## src/rtl/mem_dport_ctrl_pkg.sv

```systemverilog
// Shared types and helpers for the MEM-stage data-port controller.
// Holds the FSM state enum, funct3 encodings and lane helpers.
package mem_dport_ctrl_pkg;

   localparam int ADDR_W = 32;
   localparam int DATA_W = 32;

   typedef enum logic [1:0] {
      IDLE,
      WAIT,
      DONE
   } dport_state_t;

   typedef enum logic [2:0] {
      LB  = 3'b000,
      LH  = 3'b001,
      LW  = 3'b010,
      LBU = 3'b100,
      LHU = 3'b101
   } load_funct3_t;

   typedef enum logic [2:0] {
      SB = 3'b000,
      SH = 3'b001,
      SW = 3'b010
   } store_funct3_t;

   function automatic logic access_ok(
      input logic       rd,
      input logic       wr,
      input logic [2:0] f3,
      input logic [1:0] off
   );
      logic ok;
      ok = 1'b0;
      if (rd && !wr) begin
         case (load_funct3_t'(f3))
            LB, LBU: ok = 1'b1;
            LH, LHU: ok = !off[0];
            LW:      ok = (off == 2'b00);
            default: ok = 1'b0;
         endcase
      end else if (wr && !rd) begin
         case (store_funct3_t'(f3))
            SB:      ok = 1'b1;
            SH:      ok = !off[0];
            SW:      ok = (off == 2'b00);
            default: ok = 1'b0;
         endcase
      end
      return ok;
   endfunction

   function automatic logic [3:0] store_mbe(
      input logic [2:0] f3,
      input logic [1:0] off
   );
      logic [3:0] mbe;
      case (store_funct3_t'(f3))
         SB:      mbe = 4'b0001 << off;
         SH:      mbe = 4'b0011 << off;
         default: mbe = 4'b1111;
      endcase
      return mbe;
   endfunction

   // Replicate into every lane so the byte enables alone pick the target.
   function automatic logic [31:0] store_data(
      input logic [2:0]  f3,
      input logic [31:0] wdata
   );
      logic [31:0] d;
      case (store_funct3_t'(f3))
         SB:      d = {4{wdata[7:0]}};
         SH:      d = {2{wdata[15:0]}};
         default: d = wdata;
      endcase
      return d;
   endfunction

endpackage

```

## src/rtl/mem_dport_ctrl_load_align.sv

```systemverilog
// Load data aligner: picks the addressed byte/half of a cache word
// and sign- or zero-extends it according to funct3.
module mem_dport_ctrl_load_align
   import mem_dport_ctrl_pkg::*;
(
   input  logic [31:0] rdata,
   input  logic [1:0]  off,
   input  logic [2:0]  funct3,
   output logic [31:0] result
);

   logic [7:0]  b;
   logic [15:0] h;

   always_comb begin
      case (off)
         2'd0:    b = rdata[7:0];
         2'd1:    b = rdata[15:8];
         2'd2:    b = rdata[23:16];
         default: b = rdata[31:24];
      endcase
      h = off[1] ? rdata[31:16] : rdata[15:0];
      case (load_funct3_t'(funct3))
         LB:      result = {{24{b[7]}}, b};
         LBU:     result = {24'd0, b};
         LH:      result = {{16{h[15]}}, h};
         LHU:     result = {16'd0, h};
         default: result = rdata;
      endcase
   end

endmodule

```

## src/rtl/mem_dport_ctrl.sv

```systemverilog
// MEM-stage data-cache initiator: one cache access per load/store,
// stalls the pipeline until the response, then hands back load data.
module mem_dport_ctrl
   import mem_dport_ctrl_pkg::*;
#(
   parameter int ADDR_W = 32,
   parameter int DATA_W = 32
) (
   input  logic              clk,
   input  logic              rst,
   input  logic              req_read,
   input  logic              req_write,
   input  logic [2:0]        req_funct3,
   input  logic [ADDR_W-1:0] req_addr,
   input  logic [DATA_W-1:0] req_wdata,
   input  logic              dmem_resp,
   input  logic [DATA_W-1:0] dmem_rdata,
   output logic              dmem_read,
   output logic              dmem_write,
   output logic [ADDR_W-1:0] dmem_address,
   output logic [DATA_W-1:0] dmem_wdata,
   output logic [3:0]        dmem_mbe,
   output logic              stall,
   output logic [DATA_W-1:0] load_rdata,
   output logic              access_err
);

   dport_state_t state_q, state_d;
   logic         issue, complete, legal, req;
   logic [1:0]   off_q;
   logic [2:0]   f3_q;
   logic [31:0]  aligned;

   mem_dport_ctrl_load_align u_align (
      .rdata  (dmem_rdata),
      .off    (off_q),
      .funct3 (f3_q),
      .result (aligned)
   );

   assign req   = req_read | req_write;
   assign legal = access_ok(req_read, req_write, req_funct3, req_addr[1:0]);

   always_comb begin
      state_d    = state_q;
      stall      = 1'b0;
      access_err = 1'b0;
      issue      = 1'b0;
      complete   = 1'b0;
      unique case (state_q)
         IDLE: begin
            if (req && legal) begin
               stall   = 1'b1;
               issue   = 1'b1;
               state_d = WAIT;
            end else if (req) begin
               access_err = 1'b1;
            end
         end
         WAIT: begin
            stall = 1'b1;
            if (dmem_resp) begin
               complete = 1'b1;
               state_d  = DONE;
            end
         end
         DONE: state_d = IDLE;
         default: state_d = IDLE;
      endcase
   end

   always_ff @(posedge clk) begin
      if (rst) begin
         state_q      <= IDLE;
         dmem_read    <= 1'b0;
         dmem_write   <= 1'b0;
         dmem_address <= '0;
         dmem_wdata   <= '0;
         dmem_mbe     <= 4'b0000;
         load_rdata   <= '0;
         off_q        <= 2'b00;
         f3_q         <= 3'b000;
      end else begin
         state_q <= state_d;
         // Address, lanes and enables stay frozen until the next issue.
         if (issue) begin
            dmem_read    <= req_read;
            dmem_write   <= req_write;
            dmem_address <= {req_addr[ADDR_W-1:2], 2'b00};
            dmem_mbe     <= req_write ? store_mbe(req_funct3, req_addr[1:0])
                                      : 4'b1111;
            dmem_wdata   <= req_write ? store_data(req_funct3, req_wdata)
                                      : '0;
            off_q        <= req_addr[1:0];
            f3_q         <= req_funct3;
         end
         if (complete) begin
            dmem_read  <= 1'b0;
            dmem_write <= 1'b0;
            if (dmem_read) load_rdata <= aligned;
         end
      end
   end

endmodule
```

## config.mk

```make
export PLATFORM = asap7
export DESIGN_NAME = mem_dport_ctrl
export DESIGN_NICKNAME = d
export VERILOG_FILES = /design/src/rtl/mem_dport_ctrl_pkg.sv /design/src/rtl/mem_dport_ctrl_load_align.sv /design/src/rtl/mem_dport_ctrl.sv
export SDC_FILE = /design/constraint.sdc
export NUM_CORES = 1
export LEC_CHECK = 0
export ABC_AREA = 1
export BUFFER_PORTS_ARGS = -buffer_cell BUFx2_ASAP7_75t_R
export CORE_ASPECT_RATIO = 1.25
export CORE_MARGIN = 3
export CORE_UTILIZATION = 50
export CORNER = TC
export CTS_BUF_LIST = BUFx8_ASAP7_75t_R BUFx16f_ASAP7_75t_R
export CTS_CLUSTER_SIZE = 30
export DETAILED_ROUTE_END_ITERATION = 16
export HOLD_SLACK_MARGIN = 6.0
export PLACE_DENSITY = 0.81
export SYNTH_ARGS = -nofsm -noshare
export SYNTH_HDL_FRONTEND = slang
export SYNTH_SLANG_ARGS = --single-unit
```

## constraint.sdc

```tcl
# times in ps, capacitances in fF
create_clock -name clk -period 645 [get_ports clk]
set_input_delay 96.75 -clock clk [delete_from_list [all_inputs] [get_ports clk]]
set_output_delay 96.75 -clock clk [all_outputs]
set_load 10 [all_outputs]
```

## asap7_excerpts/config.mk

```make
# Excerpt of asap7/config.mk
# A value set with ?= is a default, which the design's own settings replace.
export DONT_USE_CELLS          = *x1p*_ASAP7* *xp*_ASAP7*
export DONT_USE_CELLS          += SDF* ICG*
export MIN_ROUTING_LAYER       ?= M2
export MIN_CLK_ROUTING_LAYER   ?= M4
export MAX_ROUTING_LAYER       ?= M7
```

## asap7_excerpts/tech.lef

```lef
# Excerpt of asap7/lef/asap7_tech_1x_201209.lef
LAYER M1
  TYPE ROUTING ;
  DIRECTION VERTICAL ;
  PITCH 0.036 ;
  WIDTH 0.018 ;
END M1
LAYER M2
  TYPE ROUTING ;
  DIRECTION HORIZONTAL ;
  WIDTH 0.018 ;
  PITCH 0.045 0.036 ;
END M2
LAYER M3
  TYPE ROUTING ;
  DIRECTION VERTICAL ;
  PITCH 0.036 ;
  WIDTH 0.018 ;
END M3
LAYER M4
  TYPE ROUTING ;
  DIRECTION HORIZONTAL ;
  PITCH 0.048 ;
  WIDTH 0.024 ;
END M4
LAYER M5
  TYPE ROUTING ;
  DIRECTION VERTICAL ;
  PITCH 0.048 ;
  WIDTH 0.024 ;
END M5
LAYER M6
  TYPE ROUTING ;
  DIRECTION HORIZONTAL ;
  PITCH 0.064 ;
  WIDTH 0.032 ;
END M6
LAYER M7
  TYPE ROUTING ;
  DIRECTION VERTICAL ;
  PITCH 0.064 ;
  WIDTH 0.032 ;
  TYPE ROUTING ;
  DIRECTION VERTICAL ;
END M7
# Excerpt of asap7/lef/asap7sc7p5t_28_R_1x_220121a.lef
SITE asap7sc7p5t
  CLASS CORE ;
  SIZE 0.054 BY 0.270 ;
END asap7sc7p5t
```

## asap7_excerpts/setRC.tcl

```tcl
# Excerpt of asap7/setRC.tcl
# kohm/um and fF/um, for estimates until the routed wires are extracted.
set_layer_rc -layer M2 -resistance 4.62311E-02 -capacitance 1.84542E-01
set_layer_rc -layer M3 -resistance 3.63251E-02 -capacitance 1.53955E-01
set_layer_rc -layer M4 -resistance 2.03083E-02 -capacitance 1.89434E-01
set_layer_rc -layer M5 -resistance 1.93005E-02 -capacitance 1.71593E-01
set_layer_rc -layer M6 -resistance 1.18619E-02 -capacitance 1.76146E-01
set_layer_rc -layer M7 -resistance 1.25311E-02 -capacitance 1.47030E-01
set_wire_rc -signal -resistance 3.23151E-02 -capacitance 1.73323E-01
set_wire_rc -clock -resistance 5.13971E-02 -capacitance 1.44549E-01
```

## asap7_excerpts/cells.lib

```liberty
/* Excerpt of the cell library that the flow read, with its values unchanged. Cells: for some kinds
   of gate, the type with the most instances after synthesis. Some cells of the worst setup path
   after layout are included. Delay tables are given for some arcs of that path. Further tables are
   examples, with their first few index points only. All files have the units and conditions of the
   first. Other cells, attributes and tables are omitted. */
/* asap7/lib/NLDM/asap7sc7p5t_AO_RVT_TT_nldm_211120.lib.gz */
library (asap7sc7p5t_AO_RVT_TT_nldm_211120) {
  delay_model : table_lookup;
  capacitive_load_unit (1,ff);
  leakage_power_unit : "1pW";
  time_unit : "1ps";
  voltage_unit : "1V";
  input_threshold_pct_fall : 50;
  input_threshold_pct_rise : 50;
  nom_temperature : 25;
  nom_voltage : 0.7;
  output_threshold_pct_fall : 50;
  output_threshold_pct_rise : 50;
  slew_lower_threshold_pct_fall : 10;
  slew_lower_threshold_pct_rise : 10;
  slew_upper_threshold_pct_fall : 90;
  slew_upper_threshold_pct_rise : 90;
  operating_conditions (PVT_0P7V_25C) {
    process : 1;
    temperature : 25;
    voltage : 0.7;
  }
  power_lut_template (power_template_7x7_x1) {
    variable_1 : input_transition_time;
    variable_2 : total_output_net_capacitance;
  }
  cell (AOI21x1_ASAP7_75t_R) {
    area : 0.11664;
    leakage_power () {
      value : 126.959;
    }
    pin (Y) {
      direction : output;
      function : "(!A1 * !B) + (!A2 * !B)";
      internal_power () {
        related_pin : "B";
        when : "(!A1 * !A2)";
        rise_power (power_template_7x7_x1) {
          index_1 ("5, 10, 20");
          index_2 ("0.36, 0.72, 1.44");
          values ( \
            "0.253657, 0.257604, 0.26242", \
            "0.247912, 0.252821, 0.257262", \
            "0.24765, 0.247589, 0.24913" \
          );
        }
      }
    }
    pin (A1) {
      direction : input;
      capacitance : 1.11252;
    }
    pin (A2) {
      direction : input;
      capacitance : 0.963289;
    }
    pin (B) {
      direction : input;
      capacitance : 1.13437;
    }
  }
}
/* asap7/lib/NLDM/asap7sc7p5t_INVBUF_RVT_TT_nldm_220122.lib.gz */
library (asap7sc7p5t_INVBUF_RVT_TT_nldm_211120) {
  cell (INVx1_ASAP7_75t_R) {
    area : 0.04374;
    leakage_power () {
      value : 51.1588;
    }
    pin (Y) {
      direction : output;
      function : "!A";
    }
    pin (A) {
      direction : input;
      capacitance : 0.619928;
    }
  }
}
/* asap7/lib/NLDM/asap7sc7p5t_SEQ_RVT_TT_nldm_220123.lib */
library (asap7sc7p5t_SEQ_RVT_TT_nldm_220123) {
  power_lut_template (passive_power_template_7x1) {
    variable_1 : input_transition_time;
  }
  cell (DFFHQNx1_ASAP7_75t_R) {
    area : 0.2916;
    leakage_power () {
      value : 229.737;
    }
    pin (QN) {
      direction : output;
      function : "IQN";
    }
    pin (CLK) {
      direction : input;
      capacitance : 0.474736;
      internal_power () {
        when : "(!D * !QN)";
        fall_power (passive_power_template_7x1) {
          index_1 ("5, 10, 20");
          values ( \
            "0.573837, 0.570405, 0.564506" \
          );
        }
      }
    }
    pin (D) {
      direction : input;
      capacitance : 0.558822;
    }
    ff (IQN,IQNN) {
      clocked_on : "CLK";
      next_state : "!D";
    }
  }
}
/* asap7/lib/NLDM/asap7sc7p5t_SIMPLE_RVT_TT_nldm_211120.lib.gz */
library (asap7sc7p5t_SIMPLE_RVT_TT_nldm_211120) {
  lu_table_template (delay_template_7x7_x1) {
    variable_1 : input_net_transition;
    variable_2 : total_output_net_capacitance;
  }
  cell (AND3x1_ASAP7_75t_R) {
    area : 0.08748;
    pin (Y) {
      direction : output;
      function : "(A * B * C)";
      timing () {
        related_pin : "A";
        timing_sense : positive_unate;
        timing_type : combinational;
        cell_rise (delay_template_7x7_x1) {
          index_1 ("5, 10, 20, 40, 80, 160, 320");
          index_2 ("0.72, 1.44, 2.88, 5.76, 11.52, 23.04, 46.08");
          values ( \
            "21.9032, 25.6856, 32.1542, 43.9193, 66.7778, 112.209, 202.934", \
            "23.199, 27.0287, 33.423, 45.264, 68.1175, 113.545, 204.27", \
            "26.0651, 29.7847, 36.242, 48.0587, 70.9473, 116.391, 207.117", \
            "30.938, 34.7693, 41.3084, 53.1461, 75.9972, 121.454, 212.187", \
            "37.527, 41.366, 47.9587, 60.032, 83.1851, 128.678, 219.423", \
            "46.8281, 50.8046, 57.4809, 69.4922, 92.6312, 138.593, 229.408", \
            "59.5596, 63.9331, 70.9588, 83.0421, 106.127, 151.84, 243.007" \
          );
        }
      }
    }
    pin (A) {
      direction : input;
      capacitance : 0.589755;
    }
    pin (B) {
      direction : input;
      capacitance : 0.553015;
    }
    pin (C) {
      direction : input;
      capacitance : 0.55229;
    }
  }
  cell (NAND2x1_ASAP7_75t_R) {
    area : 0.08748;
    leakage_power () {
      value : 91.2355;
    }
    pin (Y) {
      direction : output;
      function : "(!A) + (!B)";
      timing () {
        related_pin : "A";
        timing_sense : negative_unate;
        timing_type : combinational;
        cell_fall (delay_template_7x7_x1) {
          index_1 ("5, 10, 20, 40, 80, 160, 320");
          index_2 ("0.72, 1.44, 2.88, 5.76, 11.52, 23.04, 46.08");
          values ( \
            "7.47976, 9.5856, 13.7298, 21.9732, 38.4309, 71.3278, 137.124", \
            "8.81233, 10.9406, 15.108, 23.3538, 39.8414, 72.7334, 138.525", \
            "10.6367, 13.1409, 17.5877, 25.8649, 42.3261, 75.2554, 141.041", \
            "13.2224, 16.3091, 21.5071, 30.6774, 47.2905, 80.2345, 145.816", \
            "16.2852, 20.5129, 27.1652, 38.1793, 56.6533, 89.7456, 155.222", \
            "19.0939, 25.0875, 34.4201, 48.9438, 71.4605, 108.493, 174.931", \
            "19.7212, 28.5903, 42.0332, 62.3251, 92.2146, 137.981, 212.166" \
          );
        }
      }
    }
    pin (A) {
      direction : input;
      capacitance : 0.990183;
    }
    pin (B) {
      direction : input;
      capacitance : 0.990331;
    }
  }
  cell (NOR2x1_ASAP7_75t_R) {
    area : 0.08748;
    pin (Y) {
      direction : output;
      function : "(!A * !B)";
      timing () {
        related_pin : "B";
        timing_sense : negative_unate;
        timing_type : combinational;
        cell_fall (delay_template_7x7_x1) {
          index_1 ("5, 10, 20, 40, 80, 160, 320");
          index_2 ("0.72, 1.44, 2.88, 5.76, 11.52, 23.04, 46.08");
          values ( \
            "7.43746, 9.9339, 14.7059, 24.0768, 42.7838, 80.1094, 154.764", \
            "9.06089, 11.5417, 16.4448, 25.7787, 44.5342, 81.8424, 156.466", \
            "11.6821, 14.8341, 19.867, 29.299, 48.0189, 85.2409, 159.968", \
            "15.2783, 19.5744, 26.2043, 36.3938, 55.0684, 92.5107, 166.811", \
            "20.1884, 25.9605, 35.1044, 48.7026, 69.7167, 107.044, 181.205", \
            "26.9752, 34.8514, 47.2917, 66.0905, 94.0984, 135.964, 210.14", \
            "36.3657, 47.0843, 63.6853, 89.4632, 127.108, 184.665, 268.804" \
          );
        }
      }
    }
    pin (A) {
      direction : input;
      capacitance : 1.00136;
    }
    pin (B) {
      direction : input;
      capacitance : 1.01718;
    }
  }
}
```

### The excerpt's cells in the synthesized netlist

Instances and area
* AOI21x1: count 146, area of all instances 17.029 um^2
* INVx1: count 124, area of all instances 5.424 um^2
* NAND2x1: count 119, area of all instances 10.410 um^2
* DFFHQNx1: count 107, area of all instances 31.201 um^2
* NOR2x1: count 23, area of all instances 2.012 um^2
* AND3x1: count 6, area of all instances 0.525 um^2
* other types (22): count 282, area of all instances 29.000 um^2
* total: count 807, area of all instances 95.601 um^2

### Worst setup path after layout, arc by arc

Loads are pin plus wire capacitance. Wire resistance can move a delay away from a plain table lookup.

* path type: in2out
* input arrival: 96.8 ps

Arcs
* BUFx2: timing arc A -> Y, transitions fall -> fall, wire delay to the input 0.1 ps, slew at the input 0.2 ps, fanout 20, load 15.71 fF, arc delay 40.1 ps
* INVx3: timing arc A -> Y, transitions fall -> rise, wire delay to the input 1.6 ps, slew at the input 61.8 ps, fanout 18, load 22.02 fF, arc delay 53.4 ps
* NAND2x1: timing arc A -> Y, transitions rise -> fall, wire delay to the input 1.4 ps, slew at the input 79.5 ps, fanout 3, load 2.77 fF, arc delay 26.5 ps
* NAND2x1: timing arc A -> Y, transitions fall -> rise, wire delay to the input 0.1 ps, slew at the input 30.1 ps, fanout 1, load 1.05 fF, arc delay 20.2 ps
* NOR2x1: timing arc B -> Y, transitions rise -> fall, wire delay to the input 0.0 ps, slew at the input 20.4 ps, fanout 1, load 1.05 fF, arc delay 13.2 ps
* NAND2x1: timing arc B -> Y, transitions fall -> rise, wire delay to the input 0.1 ps, slew at the input 16.7 ps, fanout 2, load 1.93 fF, arc delay 17.5 ps
* AND3x1: timing arc A -> Y, transitions rise -> rise, wire delay to the input 0.2 ps, slew at the input 27.2 ps, fanout 1, load 0.71 fF, arc delay 27.7 ps
* BUFx2: timing arc A -> Y, transitions rise -> rise, wire delay to the input 0.1 ps, slew at the input 13.2 ps, fanout 1, load 10.84 fF, arc delay 38.4 ps

* arrival time: 339.3 ps
* required time: 548.2 ps
* setup slack: 209.0 ps

==> results.txt <==
In this run, post-CTS hold repair placed 0 buffers. The width of the die came out at 18.4 um. Global routing used 7.69% of the available tracks.

The run gives 75 as the maximum number of pins on one net before global-route repair. The tools report the data required time of the worst path as 548 ps. The internal power of the cells totals 0.000300 W.

The global-route congestion overflow total came out at 0. The cell sitting at the root of the clock tree is a BUFx8_ASAP7_75t_R. Setup repair after global routing left no endpoint under its margin. Sequential cells burn 45.9% of the power. The synthesis-to-finish area growth works out to 16.3%.

The total of fill cells in the finished design is 1088. The tree built by TritonCTS fans out to 107 sinks. The final-report max-slew violation count came out at 0.

The top metal layer carrying routed signals is M5. Max-cap violations in this run came to 0. Combinational family with the most area after synthesis: compound AO/OA/AOI/OAI gates. The number of warnings printed during yosys synthesis is 1, and the combinational cell fraction of total power is 25.8%. The worst path uses 67.6% of the clock period.

The worst pin sits at a relative slew slack of 20.4%. The total iterations of the first detailed-routing run was 4. The largest individual stage delay along the critical path comes from the cell INVx3_ASAP7_75t_R. For this design the top-level I/O count stands at 208. The clock period minus worst slack is 436 ps.

The reg-to-reg critical path startpoint was off_q[1]$_SDFFE_PP0P_. For this block, wires on M2 add up to 812 um. In this run, post-CTS repair resized a total of 0 instances. The run gives 9 as the CTS buffer count. The deepest clock path buffer count is 2, and the register clock-pin slew on the reported worst setup and hold paths is 21 ps.

Timing would allow up to 2.29 GHz. The average detailed-routed wire length per instance came out at 2.35 um. Share of layout cells above drive strength 1: 30.1%. Kind of critical path: in2out. The fraction of the mapped netlist area in adder cells came out at 0%. At the pin with the least slew margin, the transition time is 255 ps. Kind of capture point of the worst setup path: an output pin. Setup violations remaining at the end of the flow were counted as 0. Walking the worst path, the cells encountered are BUFx2, INVx3, NAND2x1, NAND2x1, NOR2x1, NAND2x1, AND3x1, BUFx2. The detailed router's first-iteration violation count is 126, and the peak fanout along the critical path is 20.

The number of vias per cell was 6.61; the DRC violation count after routing was 0. Post-CTS timing repair inserted 0 buffers for setup. For this design the ratio of total power to cell area is 4080 mW/mm^2. The die covers 394 sq um. The fraction of the mapped netlist area in compound gates was 36.9%.

Leaving out fill and tap cells, the most frequent cells in the layout are BUFx2_ASAP7_75t_R (204), AOI21x1_ASAP7_75t_R (146), INVx1_ASAP7_75t_R (124). The net count of the finished layout is 1070. Largest delay contributor family on the critical path: buffers and inverters. The later pin in the worst-skew pair is clocked with a latency of 56 ps. After technology mapping, the gate count stands at 807.

Summed over all nets, the switching power comes to 0.000153 W. The area share of xor/xnor cells in the synthesized design is 0.183%. Effective utilization at floorplan: 51.4%. Class of the tightest hold or removal check: in2reg.

The row count is 56, and the first-pass GRT wire length is 3790 um. Wires add up to 2550 um. The routed layout has 7155 vias. Synthesis instantiated 28 different standard cells from the library. A synthesized cell averages 0.118 sq um. The run gives 32.6% as the sequential share of the synthesized area. The number of global-route vias before repair is 6753, and the routed length on M4 is 373 um.

The antenna diode count is 0, and the hold violation total from the final report is 0. The tools report the final core utilization as 59.7%. Once detail routing completed, the nets flagged for antenna violations numbered 0. Tracing the worst setup path back leads to its startpoint at req_write.

TritonCTS built the clock tree. The total power was 0.000453 W. The start point of the worst min-delay path is dmem_rdata[6]. In this run the number of H-tree levels came out at 3. The height of the chip was 21.5 um; the count of buffers from port buffering was 205. The tools report the critical path launch point type as an input port.

In the detailed route, the total length drawn on M3 is 1150 um. STA puts the critical path data arrival time at 339 ps. For the final clock skew, the log shows 3.56 ps. The number of flip-flops and latches in the synthesized netlist is 107, and the buffers plus inverters on the worst setup path is 3. The worst-case IR drop observed on VDD is 0.00193 V. After legalization and detailed placement, the total HPWL measured 2020 um. The synthesized cell area is 95.6 sq um, and the longest individual stage delay on the worst path is 53 ps. At the end of routability-driven placement, the weighted congestion stood at 0.562.

The leakage power of the design was 99.6 nW. Net switching is 33.8% of the power. After Yosys synthesis, and, or, nand and nor cells account for 18.2% of the synthesized area. In this run, the clock network consumes 28.3% of the power. By instance count, the cell type seen most on the critical path is NAND2x1_ASAP7_75t_R. After routing, the total negative slack on setup checks comes to 0 ps. The run finished with clean final reports. The core area is 186 sq um. Leaving out fill and tap cells, the most frequent cell in the layout is BUFx2_ASAP7_75t_R.
worst paths after layout:
| kind | to | slack (ps) | cells after the start |
|---|---|---|---|
| worst min register to register | dmem_wdata[1]$_SDFFE_PP0P_ | 63 | 3 |
| worst max register to register | load_rdata[21]$_SDFFE_PP0P_ | 241 | 7 |
| worst min-delay path | load_rdata[6]$_SDFFE_PP0P_ | 62 | 3 |
| worst max-delay path | access_err | 209 | 8 |
Yosys cell counts:
library cell          count  share of area [%]
AOI21x1_ASAP7_75t_R     146                 18
INVx1_ASAP7_75t_R       124                5.7
NAND2x1_ASAP7_75t_R     119                 11
DFFHQNx1_ASAP7_75t_R    107                 33
OAI21x1_ASAP7_75t_R      90                 11
AO21x1_ASAP7_75t_R       44                4.0
BUFx2_ASAP7_75t_R        38                2.9
AND2x2_ASAP7_75t_R       30                2.7
NOR2x1_ASAP7_75t_R       23                2.1
OA21x2_ASAP7_75t_R       23                2.5
BUFx4f_ASAP7_75t_R       11                1.3
BUFx3_ASAP7_75t_R         9               0.82
OAI22x1_ASAP7_75t_R       8                1.2
AND3x1_ASAP7_75t_R        6               0.55
BUFx6f_ASAP7_75t_R        6               0.92
NAND3x1_ASAP7_75t_R       3               0.50
NOR3x1_ASAP7_75t_R        3               0.50
INVx2_ASAP7_75t_R         2               0.12
INVx3_ASAP7_75t_R         2               0.15
NAND2x2_ASAP7_75t_R       2               0.31
NOR2x2_ASAP7_75t_R        2               0.31
OA211x2_ASAP7_75t_R       2               0.24
OR3x1_ASAP7_75t_R         2               0.18
AOI211x1_ASAP7_75t_R      1               0.18
INVx5_ASAP7_75t_R         1               0.11
OR2x2_ASAP7_75t_R         1              0.092
TIELOx1_ASAP7_75t_R       1              0.046
XNOR2x1_ASAP7_75t_R       1               0.18
layout make-up:
cell class | instances | area, sq um | area share [%]
inverters | 129 | 5.82 | 5.23
repair buffers | 211 | 15.7 | 14.1
well taps | 112 | 3.27 | 2.94
clock inverters | 5 | 0.335 | 0.302
multi-input cells | 506 | 52.9 | 47.5
tie cells | 2 | 0.0875 | 0.0787
flip-flops and latches | 107 | 31.2 | 28.1
clock buffers | 11 | 1.92 | 1.73
logic make-up after synthesis:
kind of cell	Yosys count
compound gates	314
buf+inv	193
flops	107
xor+xnor	1
simple gates	191
other cells	1
metrics by stage:
step                hold WS, ps  std cells  setup slack (ps)  area, sq um
finish                     61.7       1083               209          111
floorplan                  64.4        808               251         95.6
global placement           62.8       1067               211          109
detailed placement         63.4       1067               209          109
CTS                        59.4       1083               209          111
global route               59.1       1083               196          111
per-layer routing:
layer  vias to the layer above  GRT usage, %
M3                         401          14.7
M5                           0          3.77
M7                           -             0
M6                           0             0
M2                        3750          14.1
M1                        2884             -
M4                         120          5.26
flip-flops by register name, summed over array words and instances, names as in the netlist:
register and flops:
state_q 2, off_q 2, dmem_write 1, dmem_read 1, dmem_address 30, load_rdata 32, dmem_mbe 4, f3_q 3
dmem_wdata 32
worst reg2reg max path: stages, from the launching register on:
cell and delay [ps]:
DFFHQNx1_ASAP7_75t_R 155, INVx5_ASAP7_75t_R 37, NAND2x1_ASAP7_75t_R 30, NAND2x1_ASAP7_75t_R 14, NOR2x1_ASAP7_75t_R 17, NOR2x2_ASAP7_75t_R 22
AOI21x1_ASAP7_75t_R 84, AOI21x1_ASAP7_75t_R 36
power by group through the flow:
| stage | Sequential, W | Clock (W) | Combinational [W] |
|---|---|---|---|
| global route | 0.000208 | 0.000135 | 0.000122 |
| finish | 0.000208 | 0.000128 | 0.000117 |
| floorplan | 0.000214 | 0 | 0.0000969 |
| CTS | 0.000208 | 0.000130 | 0.000118 |
| global placement | 0.000216 | 0 | 0.000117 |
| detailed placement | 0.000216 | 0 | 0.000118 |
(Power assumes the default switching activity.)
